### config.mk
export PLATFORM = ihp-sg13g2
export DESIGN_NAME = fetch_unit
export DESIGN_NICKNAME = d
export VERILOG_FILES = /design/src/rtl/fetch_unit.sv
export SDC_FILE = /design/constraint.sdc
export NUM_CORES = 1
export LEC_CHECK = 0
export BUFFER_PORTS_ARGS = -buffer_cell sg13g2_buf_2
export CAP_MARGIN = 25
export CELL_PAD_IN_SITES_DETAIL_PLACEMENT = 1
export CELL_PAD_IN_SITES_GLOBAL_PLACEMENT = 1
export CORE_MARGIN = 30
export CORE_UTILIZATION = 41
export DETAILED_ROUTE_END_ITERATION = 8
export PLACE_DENSITY = 0.79
export SETUP_SLACK_MARGIN = 0.15
export SLEW_MARGIN = 20
export SYNTH_ARGS = -nofsm -noshare
export SYNTH_HDL_FRONTEND = slang
export SYNTH_SLANG_ARGS = --single-unit
### constraint.sdc
create_clock -name clk -period 1.3 [get_ports clk]
set_clock_uncertainty 0.1 [all_clocks]
set_input_delay 0.065 -clock clk [delete_from_list [all_inputs] [get_ports clk]]
set_output_delay 0.065 -clock clk [all_outputs]
set_load 0.02 [all_outputs]
### src/rtl/fetch_unit.sv
// Instruction fetch stage with IF/ID pipeline register, 1-entry skid buffer and redirect drop handling.
// Optional performance counters are enabled by defining FETCH_PERF_CNT_EN.
module fetch_unit #(
   parameter logic [15:0] RESET_PC  = 16'h0000,
   parameter logic [15:0] NOP_INSTR = 16'h0000
) (
   input  logic        clk,
   input  logic        rst,
   input  logic [1:0]  nop,
   input  logic [1:0]  flush,
   input  logic [15:0] branch_target,
   output logic        imem_req,
   output logic [15:0] imem_addr,
   input  logic        imem_ready,
   input  logic [15:0] imem_rdata,
   output logic [15:0] instr_decode,
   output logic [15:0] pc_decode,
   output logic        valid_decode
`ifdef FETCH_PERF_CNT_EN
   ,
   output logic [31:0] stall_cycles,
   output logic [31:0] flush_count
`endif
);

   typedef enum logic [1:0] {S_REQ, S_HOLD, S_DROP} state_t;

   state_t      state_q, state_d;
   logic [15:0] pc_q, pc_d;
   logic [15:0] pend_q, pend_d;
   logic [15:0] skid_instr_q, skid_instr_d;
   logic [15:0] skid_pc_q, skid_pc_d;
   logic [15:0] instr_q, instr_d;
   logic [15:0] pcd_q, pcd_d;
   logic        vld_q, vld_d;
   logic        stall, redirect;
   logic        unused_bits;

   assign stall       = nop[0];
   assign redirect    = flush[0];
   assign unused_bits = nop[1] ^ flush[1];

   // No request is ever presented while reset is held, so a response during reset is never taken.
   assign imem_req     = ~rst & (state_q != S_HOLD);
   assign imem_addr    = (state_q == S_DROP) ? pend_q : pc_q;
   assign instr_decode = instr_q;
   assign pc_decode    = pcd_q;
   assign valid_decode = vld_q;

   always_comb begin
      state_d      = state_q;
      pc_d         = pc_q;
      pend_d       = pend_q;
      skid_instr_d = skid_instr_q;
      skid_pc_d    = skid_pc_q;
      instr_d      = instr_q;
      pcd_d        = pcd_q;
      vld_d        = vld_q;
      if (redirect) begin
         instr_d = NOP_INSTR;
         pcd_d   = 16'h0000;
         vld_d   = 1'b0;
         pc_d    = branch_target;
         case (state_q)
            S_REQ: begin
               if (imem_ready) begin
                  state_d = S_REQ;
               end else begin
                  // The old address must stay on the bus until memory accepts it.
                  state_d = S_DROP;
                  pend_d  = pc_q;
               end
            end
            S_HOLD:  state_d = S_REQ;
            default: state_d = imem_ready ? S_REQ : S_DROP;
         endcase
      end else begin
         case (state_q)
            S_REQ: begin
               if (imem_ready) begin
                  pc_d = pc_q + 16'd1;
                  if (stall) begin
                     skid_instr_d = imem_rdata;
                     skid_pc_d    = pc_q;
                     state_d      = S_HOLD;
                  end else begin
                     instr_d = imem_rdata;
                     pcd_d   = pc_q;
                     vld_d   = 1'b1;
                  end
               end else if (!stall) begin
                  instr_d = NOP_INSTR;
                  vld_d   = 1'b0;
               end
            end
            S_HOLD: begin
               if (!stall) begin
                  instr_d = skid_instr_q;
                  pcd_d   = skid_pc_q;
                  vld_d   = 1'b1;
                  state_d = S_REQ;
               end
            end
            default: begin
               instr_d = NOP_INSTR;
               vld_d   = 1'b0;
               if (imem_ready) begin
                  state_d = S_REQ;
               end
            end
         endcase
      end
   end

   always_ff @(posedge clk) begin
      if (rst) begin
         state_q      <= S_REQ;
         pc_q         <= RESET_PC;
         pend_q       <= RESET_PC;
         skid_instr_q <= NOP_INSTR;
         skid_pc_q    <= 16'h0000;
         instr_q      <= NOP_INSTR;
         pcd_q        <= 16'h0000;
         vld_q        <= 1'b0;
      end else begin
         state_q      <= state_d;
         pc_q         <= pc_d;
         pend_q       <= pend_d;
         skid_instr_q <= skid_instr_d;
         skid_pc_q    <= skid_pc_d;
         instr_q      <= instr_d;
         pcd_q        <= pcd_d;
         vld_q        <= vld_d;
      end
   end

`ifdef FETCH_PERF_CNT_EN
   logic [31:0] stall_cnt_q, flush_cnt_q;

   always_ff @(posedge clk) begin
      if (rst) begin
         stall_cnt_q <= 32'd0;
         flush_cnt_q <= 32'd0;
      end else begin
         if (stall && !redirect && stall_cnt_q != 32'hFFFF_FFFF) begin
            stall_cnt_q <= stall_cnt_q + 32'd1;
         end
         if (redirect && flush_cnt_q != 32'hFFFF_FFFF) begin
            flush_cnt_q <= flush_cnt_q + 32'd1;
         end
      end
   end

   assign stall_cycles = stall_cnt_q;
   assign flush_count  = flush_cnt_q;
`endif

endmodule

==> results.sh <==
export IMPL_status="finished, violations left"
export IMPL_violations="max-fanout violations, negative setup slack"
export IMPL_critPathCaptureType="register"
export IMPL_clock_sinks=99
export IMPL_cts_tree="built"
export IMPL_ir_drop_mv=10.9
export IMPL_netlist_instances=550
export IMPL_grt_antenna_before_repair=0
export IMPL_via_per_inst=5.89
export IMPL_wl_per_cell_um=31.8
export IMPL_layout_nets=873
export IMPL_fin_cells=845
export IMPL_maxCapViolations=0
export IMPL_start_util_pct=42.0
export IMPL_hold_ws_ps=52.6
export IMPL_vias=4979
export IMPL_max_stage_delay_ps=220
export IMPL_grt_pass1_vias=5177
export IMPL_cp_arrival_ps=1370
export IMPL_drv_fanout=1
export IMPL_syn_to_final_growth_pct=47.9
export IMPL_diodes=0
export IMPL_report_final_slew_viol_count=0
export IMPL_critPathBufInv=3
export IMPL_path_cells="or2_1 > nor2_2 > nand3_1 > buf_2 > buf_8 > buf_16 > nand2_2 > a21oi_2"
export IMPL_cp_start_kind="register"
export IMPL_grt_start_max_net_pins=17
export IMPL_worst_pin_slew_ps=287
export IMPL_critPathKind="reg2reg"
export IMPL_ant_nets=0
export IMPL_ys_warn_count=1
export IMPL_synth_area_leaders="dfrbpq_1 (52%), nand2_1 (9.0%), a21oi_1 (6.0%)"
export IMPL_place_gp_congestion=0.528
export IMPL_rsz0062_at_grt="true"
export IMPL_maxSlewHeadroom_pct=88.5
export IMPL_synth_area_per_cell_sq_um=16.9
export IMPL_synth_simple_area_share_pct=21.8
export IMPL_finalCriticalPeriod_ps=1300
export IMPL_synth_cell_types=32
export IMPL_wirelength_mm=26.9
export IMPL_synth_mux_area_share_pct=5.89
export IMPL_num_rows=39
export IMPL_seq_area_frac_synth_pct=52.1
export IMPL_io_buffers=86
export IMPL_fmax_mhz=769
export IMPL_power_w=0.00807
export IMPL_yosysTopAreaCell="dfrbpq_1"
export IMPL_grt_pass1_wl_mm=38.3
export IMPL_slowest_stage="dfrbpq_2"
export IMPL_globalRouteTotalUtil_pct=7.59
export IMPL_grt_overflow=0
export IMPL_period_share_pct=100
export IMPL_power_density_nw_per_um2=587
export IMPL_synth_top_cell_area_share_pct=52.1
export IMPL_cts_buffers=17
export IMPL_synth_xor_area_share_pct=1.87
export IMPL_die_area_sq_um=44400
export IMPL_insertion_delay_ps=300
export IMPL_required_ps=1370
export IMPL_critPathTopFamily="simple AND/OR/NAND/NOR gates"
export IMPL_clk_path_buf_depth=2
export IMPL_hpwl_mm=16.6
export IMPL_syn_area_sq_um=9300
export IMPL_io_pins=89
export IMPL_h_tree_depth=4
export IMPL_drtIter0Drc=322
export IMPL_critPathMaxFanout=8
export IMPL_dieHeight_um=211
export IMPL_path_clk_slew_ps=30
export IMPL_synth_comb_area_leader="simple AND/OR/NAND/NOR gates"
export IMPL_p_leak_nw=540
export IMPL_hold_violations=0
export IMPL_nWellTaps=0
export IMPL_dp_cells=749
export IMPL_clockRootBuffer="buf_8"
export IMPL_first_pass_iters=4
export IMPL_ys_ff_latch=99
export IMPL_core_sq_um=22100
export IMPL_die_x_um=211
export IMPL_drc=0
export IMPL_min_path_type="in2reg"
export IMPL_setup_viol=1
export IMPL_fin_ws_ps=-0.557
export IMPL_synth_compound_area_share_pct=9.66
export IMPL_layout_drive_gt1_share_pct=33.8
[cells by family (layout without fill, tap and decap cells)]
logic type | Yosys count | after routing
muxes | 30 | 30
and+or+nand+nor | 251 | 251
buffers and inverters | 68 | 265
DFF | 99 | 99
AOI/OAI and AO/OA | 89 | 89
xor gates and xnor gates | 12 | 12
other | 1 | 99
[tightest hold or removal path, cell delays in order]
cell and delay, ps:
buf_2 80, buf_1 170, a21oi_2 70, nor3_1 40
[placed cells by master, fill, tap and decap left out, types with 16 or more instances in the layout]
cell and count:
buf_8 32, buf_1 47, a21oi_2 42, nand2_2 58
a221oi_1 16, mux2_1 28, nor3_1 35, nor2_1 54
inv_1 19, buf_16 27, a21oi_1 20, dfrbpq_1 95
dlygate4sd3_1 36, nand2_1 57, buf_2 94, tiehi 99
[registers in the layout, summed over array words and instances, names as in the netlist]
signal and count:
skid_instr_q 16, skid_pc_q 16, valid_decode 1, pc_q 16
instr_decode 16, state_q 2, pc_decode 16, pend_q 16
[report_power, final]
part / internal, W / switching [W]
registers: 0.00425 / 0.0000485
clock network: 0.00187 / 0.000991
logic: 0.000433 / 0.000470
[final cells by class]
cell class	instances	area, sq um
Inverter	7	43.5
Timing Repair Buffer	228	3140
Tie cell	99	719
Clock inverter	13	70.8
Fill cell	1421	8400
Clock buffer	17	749
Sequential cell	99	4860
Multi-Input combinational cell	382	4170
[cell usage after synthesis (all sizes together)]
cell,count
buf,61
and4,3
nand4,7
tiehi,1
nor3,39
dfrbpq,99
and3,2
a21oi,62
a221oi,16
or3,1
o21ai,10
or2,1
nand2b,3
nor4,5
nor2b,3
nand2,115
nor2,59
inv,7
nand3,10
mux2,30
a21o,1
xor2,4
xnor2,8
and2,3
[timing repair]
action | 4_1_cts | 5_1_grt
resized for setup | 114 | 100
endpoints found under the hold margin | 53 | 0
setup buffers | 23 | 6
setup endpoints to repair | 97 | 112
pin swaps | 39 | 35
hold buffers | 37 | 0
[stage by stage]
stage | area [sq um] | worst slack [ps] | util (%) | TNS [ps]
after CTS | 13000 | 32.0 | 58.8 | 0
after global routing | 13800 | -45.9 | 62.1 | -764
after global placement | 10700 | 47.0 | 48.4 | 0
after detailed placement | 10700 | 2.51 | 48.4 | 0
after floorplan | 10000 | 60.9 | - | 0
final | 13800 | -0.557 | 62.1 | -0.557
[metal layers]
layer | vias up | part of all wire, % | track usage (%) | wire (um)
Metal1 | 2421 | - | - | -
Metal2 | 2418 | 58 | 20.6 | 15500
Metal3 | 140 | 39 | 10.8 | 10500
Metal4 | 0 | 3.1 | 0 | 836
Metal5 | - | 0 | 0 | 0
[worst paths after layout]
check                                      start          endpoint  slack [ps]  depth (start not counted)
worst max-delay path                  state_q[0]   skid_instr_q[7]        -0.6                          8
worst min-delay path                    flush[0]           pc_q[9]          50                          4
worst max register to register        state_q[0]   skid_instr_q[7]        -0.6                          8
worst min register to register  skid_instr_q[15]  skid_instr_q[15]         200                          2
(Power assumes the default switching activity.)
